## src/rtl/scariv_clint_if.sv

```systemverilog
// Interrupt levels from the core-local interruptor to the hart's
// CSR/interrupt logic.
interface scariv_clint_if;
  logic ipi_valid;
  logic time_irq_valid;

  modport master (
    output ipi_valid,
    output time_irq_valid
  );

  modport slave (
    input ipi_valid,
    input time_irq_valid
  );
endinterface

```

## src/rtl/scariv_clint.sv

```systemverilog
// scariv_clint: core-local interruptor for one hart.
// Holds msip / mtimecmp / mtime behind a one-outstanding request/response
// register port. It also produces registered software- and timer-interrupt
// levels.
module scariv_clint #(
  parameter int unsigned  TICK_DIV  = 1,
  parameter logic [63:0]  BASE_ADDR = 64'h0000_0000_0200_0000
) (
  input  logic        i_clk,
  input  logic        i_reset,

  input  logic        i_req_valid,
  output logic        o_req_ready,
  input  logic        i_req_cmd,
  input  logic [63:0] i_req_addr,
  input  logic [63:0] i_req_data,
  input  logic [7:0]  i_req_byte_en,

  output logic        o_resp_valid,
  output logic [63:0] o_resp_data,
  output logic        o_resp_error,
  input  logic        i_resp_ready,

  scariv_clint_if.master clint_if
);

  localparam logic [15:0] OFF_MSIP     = 16'h0000;
  localparam logic [15:0] OFF_MTIMECMP = 16'h4000;
  localparam logic [15:0] OFF_MTIME    = 16'hBFF8;
  localparam logic [7:0]  TICK_MAX     = 8'(TICK_DIV - 32'd1);

  typedef enum logic [0:0] {
    ST_IDLE = 1'b0,
    ST_RESP = 1'b1
  } state_e;

  // Byte-enable merge: byte k of the result comes from wdata when be[k].
  function automatic logic [63:0] merge_bytes(
    input logic [63:0] old_val,
    input logic [63:0] wdata,
    input logic [7:0]  be
  );
    logic [63:0] res;
    res = old_val;
    for (int k = 0; k < 8; k++) begin
      if (be[k]) begin
        res[k*8 +: 8] = wdata[k*8 +: 8];
      end else begin
        res[k*8 +: 8] = old_val[k*8 +: 8];
      end
    end
    return res;
  endfunction

  state_e      state_r;
  state_e      state_next_s;
  logic        req_ready_s;
  logic        accept_s;

  logic        msip_r;
  logic [63:0] mtimecmp_r;
  logic [63:0] mtime_r;
  logic [7:0]  tick_cnt_r;
  logic        tick_s;

  logic        ipi_r;
  logic        time_irq_r;

  logic [63:0] resp_data_r;
  logic        resp_error_r;

  logic [15:0] offset_s;
  logic        aligned_s;
  logic        sel_msip_s;
  logic        sel_mtimecmp_s;
  logic        sel_mtime_s;
  logic        addr_error_s;
  logic [63:0] rd_data_s;
  logic        wr_msip_s;
  logic        wr_mtimecmp_s;
  logic        wr_mtime_s;

  // Only the low 16 address bits are decoded; the region base is not checked.
  logic        unused_s;
  assign unused_s = ^{i_req_addr[63:16], BASE_ADDR};

  // Address decode, read mux and write strobes for the accepted request.
  always_comb begin
    offset_s       = i_req_addr[15:0];
    aligned_s      = (i_req_addr[2:0] == 3'b000);
    sel_msip_s     = aligned_s && (offset_s == OFF_MSIP);
    sel_mtimecmp_s = aligned_s && (offset_s == OFF_MTIMECMP);
    sel_mtime_s    = aligned_s && (offset_s == OFF_MTIME);
    addr_error_s   = !(sel_msip_s || sel_mtimecmp_s || sel_mtime_s);
    rd_data_s      = 64'h0;
    if (sel_msip_s) begin
      rd_data_s = {63'h0, msip_r};
    end else if (sel_mtimecmp_s) begin
      rd_data_s = mtimecmp_r;
    end else if (sel_mtime_s) begin
      rd_data_s = mtime_r;
    end else begin
      rd_data_s = 64'h0;
    end
    wr_msip_s     = accept_s && i_req_cmd && sel_msip_s;
    wr_mtimecmp_s = accept_s && i_req_cmd && sel_mtimecmp_s;
    wr_mtime_s    = accept_s && i_req_cmd && sel_mtime_s;
  end

  // Request/response FSM: next state and request-ready.
  always_comb begin
    state_next_s = state_r;
    req_ready_s  = 1'b0;
    case (state_r)
      ST_IDLE: begin
        req_ready_s = 1'b1;
        if (i_req_valid) begin
          state_next_s = ST_RESP;
        end else begin
          state_next_s = ST_IDLE;
        end
      end
      ST_RESP: begin
        req_ready_s = i_resp_ready;
        if (i_resp_ready && i_req_valid) begin
          state_next_s = ST_RESP;
        end else if (i_resp_ready) begin
          state_next_s = ST_IDLE;
        end else begin
          state_next_s = ST_RESP;
        end
      end
      default: begin
        state_next_s = ST_IDLE;
        req_ready_s  = 1'b0;
      end
    endcase
  end

  assign accept_s    = i_req_valid && req_ready_s;
  assign o_req_ready = req_ready_s;
  assign tick_s      = (tick_cnt_r == TICK_MAX);

  // FSM state register.
  always_ff @(posedge i_clk or posedge i_reset) begin
    if (i_reset) begin
      state_r <= ST_IDLE;
    end else begin
      state_r <= state_next_s;
    end
  end

  // Response payload: latched on acceptance, cleared once consumed.
  always_ff @(posedge i_clk or posedge i_reset) begin
    if (i_reset) begin
      resp_data_r  <= 64'h0;
      resp_error_r <= 1'b0;
    end else if (accept_s) begin
      resp_data_r  <= i_req_cmd ? 64'h0 : rd_data_s;
      resp_error_r <= addr_error_s;
    end else if ((state_r == ST_RESP) && i_resp_ready) begin
      resp_data_r  <= 64'h0;
      resp_error_r <= 1'b0;
    end else begin
      resp_data_r  <= resp_data_r;
      resp_error_r <= resp_error_r;
    end
  end

  // Software-interrupt pending bit; only bit 0 of byte 0 is writable.
  always_ff @(posedge i_clk or posedge i_reset) begin
    if (i_reset) begin
      msip_r <= 1'b0;
    end else if (wr_msip_s && i_req_byte_en[0]) begin
      msip_r <= i_req_data[0];
    end else begin
      msip_r <= msip_r;
    end
  end

  // Timer compare register with byte-enable merge.
  always_ff @(posedge i_clk or posedge i_reset) begin
    if (i_reset) begin
      mtimecmp_r <= 64'hFFFF_FFFF_FFFF_FFFF;
    end else if (wr_mtimecmp_s) begin
      mtimecmp_r <= merge_bytes(mtimecmp_r, i_req_data, i_req_byte_en);
    end else begin
      mtimecmp_r <= mtimecmp_r;
    end
  end

  // Prescaler; a write to mtime restarts the tick period.
  always_ff @(posedge i_clk or posedge i_reset) begin
    if (i_reset) begin
      tick_cnt_r <= 8'h00;
    end else if (wr_mtime_s || tick_s) begin
      tick_cnt_r <= 8'h00;
    end else begin
      tick_cnt_r <= tick_cnt_r + 8'h01;
    end
  end

  // Free-running time; a write wins over a coincident tick.
  always_ff @(posedge i_clk or posedge i_reset) begin
    if (i_reset) begin
      mtime_r <= 64'h0;
    end else if (wr_mtime_s) begin
      mtime_r <= merge_bytes(mtime_r, i_req_data, i_req_byte_en);
    end else if (tick_s) begin
      mtime_r <= mtime_r + 64'h1;
    end else begin
      mtime_r <= mtime_r;
    end
  end

  // Registered interrupt levels, derived from the committed register values.
  always_ff @(posedge i_clk or posedge i_reset) begin
    if (i_reset) begin
      ipi_r      <= 1'b0;
      time_irq_r <= 1'b0;
    end else begin
      ipi_r      <= msip_r;
      time_irq_r <= (mtime_r >= mtimecmp_r);
    end
  end

  assign o_resp_valid            = (state_r == ST_RESP);
  assign o_resp_data             = resp_data_r;
  assign o_resp_error            = resp_error_r;
  assign clint_if.ipi_valid      = ipi_r;
  assign clint_if.time_irq_valid = time_irq_r;

endmodule

```

## src/flat_wrapper.sv

```systemverilog
// flat-port wrapper written by rule: the top's interface ports become plain ports
module scariv_clint_flat 
#(
  parameter int unsigned  TICK_DIV  = 1,
  parameter logic [63:0]  BASE_ADDR = 64'h0000_0000_0200_0000
)
  (i_clk, i_reset, i_req_valid, o_req_ready, i_req_cmd, i_req_addr, i_req_data, i_req_byte_en, o_resp_valid, o_resp_data, o_resp_error, i_resp_ready, clint_if_ipi_valid, clint_if_time_irq_valid);
  scariv_clint_if clint_if_i ();
  input  logic i_clk;
  input  logic i_reset;
  input  logic i_req_valid;
  output logic o_req_ready;
  input  logic i_req_cmd;
  input  logic [63:0] i_req_addr;
  input  logic [63:0] i_req_data;
  input  logic [7:0] i_req_byte_en;
  output logic o_resp_valid;
  output logic [63:0] o_resp_data;
  output logic o_resp_error;
  input  logic i_resp_ready;
  output wire logic [$bits(clint_if_i.ipi_valid)-1:0] clint_if_ipi_valid;
  output wire logic [$bits(clint_if_i.time_irq_valid)-1:0] clint_if_time_irq_valid;
  assign clint_if_ipi_valid = clint_if_i.ipi_valid;
  assign clint_if_time_irq_valid = clint_if_i.time_irq_valid;
  scariv_clint #(.TICK_DIV(TICK_DIV), .BASE_ADDR(BASE_ADDR)) u_core (.i_clk(i_clk), .i_reset(i_reset), .i_req_valid(i_req_valid), .o_req_ready(o_req_ready), .i_req_cmd(i_req_cmd), .i_req_addr(i_req_addr), .i_req_data(i_req_data), .i_req_byte_en(i_req_byte_en), .o_resp_valid(o_resp_valid), .o_resp_data(o_resp_data), .o_resp_error(o_resp_error), .i_resp_ready(i_resp_ready), .clint_if(clint_if_i));
endmodule
```

## config.mk

```make
export PLATFORM = asap7
export DESIGN_NAME = scariv_clint_flat
export DESIGN_NICKNAME = d
export VERILOG_FILES = /design/src/rtl/scariv_clint_if.sv /design/src/rtl/scariv_clint.sv /design/src/flat_wrapper.sv
export SDC_FILE = /design/constraint.sdc
export NUM_CORES = 1
export LEC_CHECK = 0
export BUFFER_PORTS_ARGS = -buffer_cell BUFx2_ASAP7_75t_R
export CORE_MARGIN = 2
export CORE_UTILIZATION = 48
export CORNER = TC
export CTS_BUF_LIST = BUFx8_ASAP7_75t_R
export CTS_CLUSTER_SIZE = 40
export DETAILED_ROUTE_END_ITERATION = 10
export HOLD_SLACK_MARGIN = 6.0
export PLACE_DENSITY = 0.73
export SETUP_SLACK_MARGIN = 50.0
export SYNTH_ARGS = -nofsm -noshare
export SYNTH_HDL_FRONTEND = slang
export SYNTH_SLANG_ARGS = --single-unit
```

## constraint.sdc

```tcl
# times in ps, capacitances in fF
create_clock -name i_clk -period 1043 [get_ports i_clk]
set_input_delay 156.45 -clock i_clk [delete_from_list [all_inputs] [get_ports i_clk]]
set_output_delay 156.45 -clock i_clk [all_outputs]
set_load 3 [all_outputs]
```

---- Yosys cells after proc, flatten, opt, wreduce, memory -nomap -nowiden ----
Cells that the tools add are included.
word-level totals
  bits in registers ....................... 205
  latch bits .............................. 0
  memory bits (writable) .................. 0
  memory bits (read-only) ................. 0
  bits of input ports ..................... 141
  output and inout bits ................... 69
  word-level logic and storage cells ...... 97
  memories ................................ 0
cells by class
  $add $sub $neg .......................... 2
  $mul .................................... 0
  div/mod/pow operators ................... 0
  order comparisons ....................... 1
  eq/ne operators ......................... 10
  shifts and indexed selects .............. 0
  muxes and demuxes ....................... 24
  bitwise operators ....................... 1
  reductions and logical operators ........ 36
operators with widths
  operator                                                number
  two-way mux 64 bit                                      8
  two-way mux 8 bit                                       9
  adder 64 x 1 -> 64 bit (second input constant)          1
  greater-or-equal comparator 64 bit                      1
  AND reduction 2 bit                                     16
  equality test 16 x 15 -> 1 bit (second input constant)  1
  equality test 16 bit (second input constant)            1
  zero test 16 bit                                        1
  inequality test 2 bit (second input constant)           8
  logical AND 1 bit                                       11
  adder 8 x 1 -> 8 bit (second input constant)            1
  zero test 8 bit                                         1
  two-way mux 1 bit                                       5
  case mux 1 bit (2 select lines)                         2
  nonzero test 2 bit                                      2
  zero test 3 bit                                         1
  logical OR 1 bit                                        3
  zero test 1 bit                                         1
  NOT 1 bit                                               1

---- Logic depth before layout (Yosys ltp) ----
Gate-level depths: netlist of the first run.
  word-level depth ........................ 7
  gate-level depth with buffers ........... 10
  mapped depth without buffers ............ 8

---- Worst setup path before layout of the first run ----
OpenSTA, ideal clock, no wires.
  path type ............................... input -> register
  start ................................... input i_req_addr[5]
  end ..................................... register u_core.mtimecmp_r[25]
  library setup time ...................... 19.1 ps
  arrival time ............................ 477.8 ps
  setup slack ............................. 546.0 ps
  cell stages on the path ................. 9
  path through ............................ OR4x1 > OR5x1 > OR5x1 > OR2x2 > NOR2x1 > BUFx2 > BUFx2 > AO21x1 > OA21x2
on the way
  word-level cells in the longest chain between the ends .. 4
RTL lines
  element                               line                 RTL
  from (decl)                           flat_wrapper.sv:14   input logic [63:0] i_req_addr;
  equality test 16 x 15 -> 1 bit        scariv_clint.sv:92   sel_mtimecmp_s = aligned_s && (offset_s == OFF_MTIMECMP);
  logical AND 1 bit                     scariv_clint.sv:92
  logical AND 1 bit                     scariv_clint.sv:106  wr_mtimecmp_s = accept_s && i_req_cmd && sel_mtimecmp_s;
  AND reduction 2 bit (no source line)  n/a
  to (signal assigned)                  scariv_clint.sv:186  mtimecmp_r <= merge_bytes(mtimecmp_r, i_req_data, i_req_byte_en);
  to (signal assigned)                  scariv_clint.sv:188  mtimecmp_r <= mtimecmp_r;
  to (decl)                             scariv_clint.sv:61   logic [63:0] mtimecmp_r;
No other way between the ends.
A chain may end at the register's enable or synchronous reset.

---- Worst setup path in the final report of the first run ----
  start ................................... input i_req_addr[5]
  end ..................................... register u_core.mtimecmp_r[42]
Same word-level chain as after synthesis.

==> flow_summary.ini, run 1 <==
[logic_synthesis]
ys_seq_elements = 205
synth_cell_types = 40
synth_commonest_cells = DFFASRHQNx1 (205), INVx1 (179), OA21x2 (94)
synth_top_area_share_pct = 41.5
yosysMostFrequentCell = DFFASRHQNx1
synth_ff_type = DFFASRHQNx1
synth_cells = 1322
synthArstFlopShare_pct = 100
synthesis.area_um2 = 187
yosysWarnings = 1
ys_top_cells_by_area = DFFASRHQNx1 (42%), OAI22x1 (5.7%), OA21x2 (5.1%)
postSynthAreaPerCell_um2 = 0.142
ys_seq_area_share_pct = 41.5
synth.largest_area_cell = DFFASRHQNx1

[worst_setup_path]
cp.required_ps = 1107
path_cells = BUFx2 > OR4x1 > OR5x1 > OR5x1 > OR2x2 > BUFx3 > NOR2x1 > BUFx3 > NAND2x1 > NAND2x1 > OA21x2
critPathTopFamily = simple AND/OR/NAND/NOR gates
path_class = input port to flip-flop
startpoint_type = input port
worstPathArrival_ps = 699
critical_path.max_stage_delay_ps = 77
crit_fanout = 67
crit_path_end_kind = flip-flop
worst-path-buf-inv = 3
slowest_stage = NOR2x1

[run_status]
status = finished, final reports clean

[die]
rows = 72
coreArea_um2 = 382
die_y_um = 23.7
die_x_um = 23.7
dieArea_um2 = 564
boundaryPins = 210
initial_core_util_pct = 49.0

[timing]
setup-violations-final = 0
hold_viol_final = 0
fin_crit_ps = 635
min_period_over_period_pct = 60.9
tightest_slew_ps = 258
fin_skew_ps = 5.31
rsz0062_at_grt = no
clock.fmax_ghz = 1.57
fin_setup_tns_ps = 0
maxSlewViolCount = 0
max_slew_margin_pct = 19.5

[run]
maxCapViolCount = 0

[pwr]
power_leakage_nw = 177
power.density_nw_per_um2 = 1940
ir_worst_vdd_v = 0.000943
power.total_mw = 0.415

[clocking]
cts_tree = built
cts_resized = 0
clkLatencyLatePin_ps = 84
cts_hold_buf = 0
clock-sinks = 205
root_buffer = BUFx8
cts_setup_buffers = 0
cts_buffers = 26
cts_buffer_depth = 3
cts.reportedPaths.clkPinSlew_ps = 15
h-tree-depth = 1

[route]
drt_iter0_drc = 425
routed_wl_um = 4750
vias = 14684
firstDrtPassIters = 4
wl_per_cell_um = 2.64
via_per_inst = 8.15
drc_errors = 0
ant_nets = 0

[final_layout]
seqCellArea_um2 = 77.7
area_growth_pct = 14.1
utilization_pct = 55.9
antenna_cells = 0
nets = 1785
final_cells = 1802
multi_input_area_um2 = 95.5
drive_gt1_share_pct = 31.8
final_area_um2 = 214
fillers = 2060

[grt]
grt_usage_pct = 9.83
grt_max_degree = 97
grt_pass1_vias = 13169
grt_pass1_wl_um = 7250
grt_overflow = 0

[placement]
gp_congestion = 0.596
port_buffers = 161
dp.cells = 1760
place_area_um2 = 207
hpwl_um = 3390

[min_path]
hp-class = flip-flop to flip-flop
## path summary, 6_finish.rpt
check                      slack, ps                   start  depth (start not counted)                endpoint
setup / recovery                 408           i_req_addr[5]                         11   u_core.mtimecmp_r[42]
hold / removal                    56  u_core.o_resp_data[10]                          1  u_core.o_resp_data[10]
setup reg to reg                 534     u_core.o_resp_valid                          9      u_core.mtime_r[43]
hold reg to reg                   56  u_core.o_resp_data[10]                          1  u_core.o_resp_data[10]
max in group asynchronous        755                 i_reset                          3    u_core.mtimecmp_r[3]
min in group asynchronous         85                 i_reset                          2  u_core.o_resp_data[23]
## registers in the layout (all words and copies together) (netlist names)
register                        cells
u_core.tick_cnt_r                   8
u_core.clint_if.ipi_valid           1
u_core.o_resp_error                 1
u_core.o_resp_data                 64
u_core.o_resp_valid                 1
u_core.clint_if.time_irq_valid      1
u_core.msip_r                       1
u_core.mtime_r                     64
u_core.mtimecmp_r                  64
## stage by stage
step                hold WS, ps  setup slack (ps)
floorplan                  55.0               441
global placement           56.5               336
detailed placement         56.7               333
CTS                        56.4               420
global route               57.9               398
finish                     56.2               408
## layout by cell type, fill, tap and decap left out, types with 61 or more instances in the layout
| master | netlist | routed |
|---|---|---|
| OR3x1 | 61 | 61 |
| OA22x2 | 65 | 65 |
| OA21x2 | 94 | 94 |
| INVx1 | 179 | 184 |
| DFFASRHQNx1 | 205 | 205 |
| TIEHIx1 | 1 | 205 |
| NAND2x1 | 89 | 89 |
| AO21x1 | 87 | 86 |
| OAI22x1 | 73 | 73 |
| BUFx2 | 79 | 161 |
## kinds of logic after synthesis
kind of cell,Yosys count,share of synthesized area [%]
AO/OA/AOI/OAI,464,30.0
adder cells (fa/ha/maj),12,0.841
flip-flops,205,41.5
XOR/XNOR,43,3.68
AND/OR/NAND/NOR,336,16.6
buffers and inverters,261,7.43
other,1,0.0234
## worst register-to-register path: stages, from the launching register on
cell and delay (ps):
DFFASRHQNx1 66, OA21x2 34, AND2x2 34, AND5x1 45, BUFx3 54, OR2x2 107, OR2x2 68, OR4x1 28
OR3x1 25, OA211x2 28
## final cells by class
| type | count | area share [%] |
|---|---|---|
| multi-input combinational | 855 | 44.7 |
| sequential | 205 | 36.4 |
| timing repair buffer | 172 | 6.00 |
| tie | 205 | 4.20 |
| inverter | 179 | 3.70 |
| clock buffer | 35 | 2.87 |
| tap | 144 | 1.97 |
| clock inverter | 7 | 0.150 |
## where the power goes
part,switching (mW),internal (mW)
combinational,0.0315,0.0197
clock,0.0841,0.114
sequential,0.00850,0.157
total,0.124,0.291
## per-layer routing
metal | GRT usage, % | wire length [um]
M2 | 22.3 | 1650
M7 | 0 | 0
M3 | 20.3 | 2330
M4 | 2.93 | 596
M6 | 0 | 0
M5 | 2.38 | 179
Power figures use the tool's default switching activity.
==> run 2: changes to the inputs <==
--- a/config.mk
+++ b/config.mk
@@ -13,7 +13,7 @@
 export CTS_CLUSTER_SIZE = 40
 export DETAILED_ROUTE_END_ITERATION = 10
 export HOLD_SLACK_MARGIN = 6.0
-export PLACE_DENSITY = 0.73
+export PLACE_DENSITY = 0.7
 export SETUP_SLACK_MARGIN = 50.0
 export SYNTH_ARGS = -nofsm -noshare
 export SYNTH_HDL_FRONTEND = slang
==> constraint.sdc (replaced) <==
# times in ps, capacitances in fF
create_clock -name i_clk -period 616 [get_ports i_clk]
set_input_delay 92.4 -clock i_clk [delete_from_list [all_inputs] [get_ports i_clk]]
set_output_delay 92.4 -clock i_clk [all_outputs]
set_load 3 [all_outputs]
==> flow_summary.ini, run 2 (same netlist as run 1, synthesis figures left out) <==
[run_status]
status = finished, final reports clean

[route]
drt_iter0_drc = 330
ant_nets = 0
vias = 14736
routed_wl_um = 4860
drc_errors = 0
via_per_inst = 8.12
wl_per_cell_um = 2.68
firstDrtPassIters = 4

[final_layout]
antenna_cells = 0
seqCellArea_um2 = 77.7
drive_gt1_share_pct = 32.0
layout_common_cells = DFFASRHQNx1 (205), TIEHIx1 (205), INVx1 (189)
multi_input_area_um2 = 95.5
fillers = 2057
area_growth_pct = 14.7
nets = 1793

[clocking]
root_buffer = BUFx8
cts.reportedPaths.clkPinSlew_ps = 16
clkLatencyLatePin_ps = 86
cts_buffers = 27
cts_resized = 0
cts_buffer_depth = 3
h-tree-depth = 1
cts_hold_buf = 0
cts_setup_buffers = 0
clock-sinks = 205
cts_tree = built

[timing]
setup_slack_ps = 114
rsz0062_at_grt = no
tightest_slew_ps = 220
max_slew_margin_pct = 31.1
fin_skew_ps = 6.82
maxSlewViolCount = 0
min_period_over_period_pct = 81.5
setup-violations-final = 0
fin_setup_tns_ps = 0
clock.fmax_ghz = 1.99
fin_crit_ps = 502
hold_viol_final = 0

[pwr]
seqPwrFrac_pct = 39.5
ir_worst_vdd_v = 0.00183
clkPwrFrac_pct = 47.9
sw_frac_of_total_pct = 30.8
power_leakage_nw = 179
p_sw_mw = 0.219
power.total_mw = 0.710
p_int_mw = 0.492
power_frac_comb_pct = 12.6
power.density_nw_per_um2 = 3310

[die]
initial_core_util_pct = 49.0
dieArea_um2 = 564
die_y_um = 23.7
boundaryPins = 210
rows = 72
coreArea_um2 = 382
die_x_um = 23.7

[worst_setup_path]
cp.required_ps = 683
path_class = flip-flop to flip-flop
startpoint_type = flip-flop
worstPathArrival_ps = 568
crit_path_end_kind = flip-flop
crit_fanout = 12

[min_path]
hp-class = input port to asynchronous set/reset pin

[grt]
grt_max_degree = 66
grt_usage_pct = 10.0
grt_overflow = 0
grt_pass1_vias = 13142
grt_pass1_wl_um = 7370

[placement]
port_buffers = 161
gp_congestion = 0.608
hpwl_um = 3590
place_ws_ps = 52.8

[run]
maxCapViolCount = 0
==> run 2: changes by cell type in the layout (fill, tap and decap cells not counted) <==
cell	previous run	this run
BUFx6f	2	4
INVx6	1	2
BUFx3	9	13
BUFx8	35	34
INVx1	184	189
INVx3	0	1
BUFx10	0	1
==> run 2: through the flow <==
stage	utilization [%]	instance area [um2]	instances	hold WS, ps
after floorplan	-	196	1526	55.0
after global placement	54.4	208	1767	56.5
after detailed placement	54.4	208	1767	57.1
after CTS	56.2	215	1815	21.8
after global routing	56.2	215	1815	12.8
final	56.2	215	1815	13.4
==> run 2: worst paths after layout <==
check	start	end	slack (ps)	depth (start not counted)
max	u_core.mtime_r[0]	u_core.mtime_r[52]	114	8
min	i_reset	u_core.o_resp_data[25]	13	2
max reg2reg	u_core.mtime_r[0]	u_core.mtime_r[52]	114	8
min reg2reg	u_core.o_resp_data[16]	u_core.o_resp_data[16]	56	1
max in group asynchronous	i_reset	u_core.mtimecmp_r[54]	426	3
min in group i_clk	i_req_valid	u_core.o_resp_valid	28	3
==> run 2: area by class of cell <==
type                       instances  share of cell area [%]
multi-input combinational        855                    44.5
sequential                       205                    36.2
timing repair buffer             179                    6.36
tie                              205                    4.18
inverter                         179                    3.68
clock buffer                      34                    2.77
tap                              144                    1.96
clock inverter                    14                   0.340
==> run 2: worst max-delay path, cell delays in order, from the launching register on <==
cell and delay [ps]:
DFFASRHQNx1 89, OR5x1 71, OR4x1 66, OR3x1 55, OR3x1 71, OR3x1 47
XNOR2x2 31, AO221x1 24, AND2x2 21
==> run 2: power groups by stage <==
stage | clock [mW] | combinational, mW | sequential, mW
detailed placement | 0 | 0.0886 | 0.287
global placement | 0 | 0.0878 | 0.286
CTS | 0.342 | 0.0889 | 0.281
finish | 0.340 | 0.0894 | 0.281
global route | 0.357 | 0.0938 | 0.281
floorplan | 0 | 0.0684 | 0.284
==> run 2: metal layers <==
layer | wire [um] | up-vias | track usage (%)
M7 | 0 | - | 0
M6 | 0 | 0 | 0
M5 | 204 | 0 | 2.40
M4 | 559 | 162 | 2.77
M3 | 2420 | 1079 | 20.9
M2 | 1680 | 8291 | 22.9
M1 | - | 5204 | -
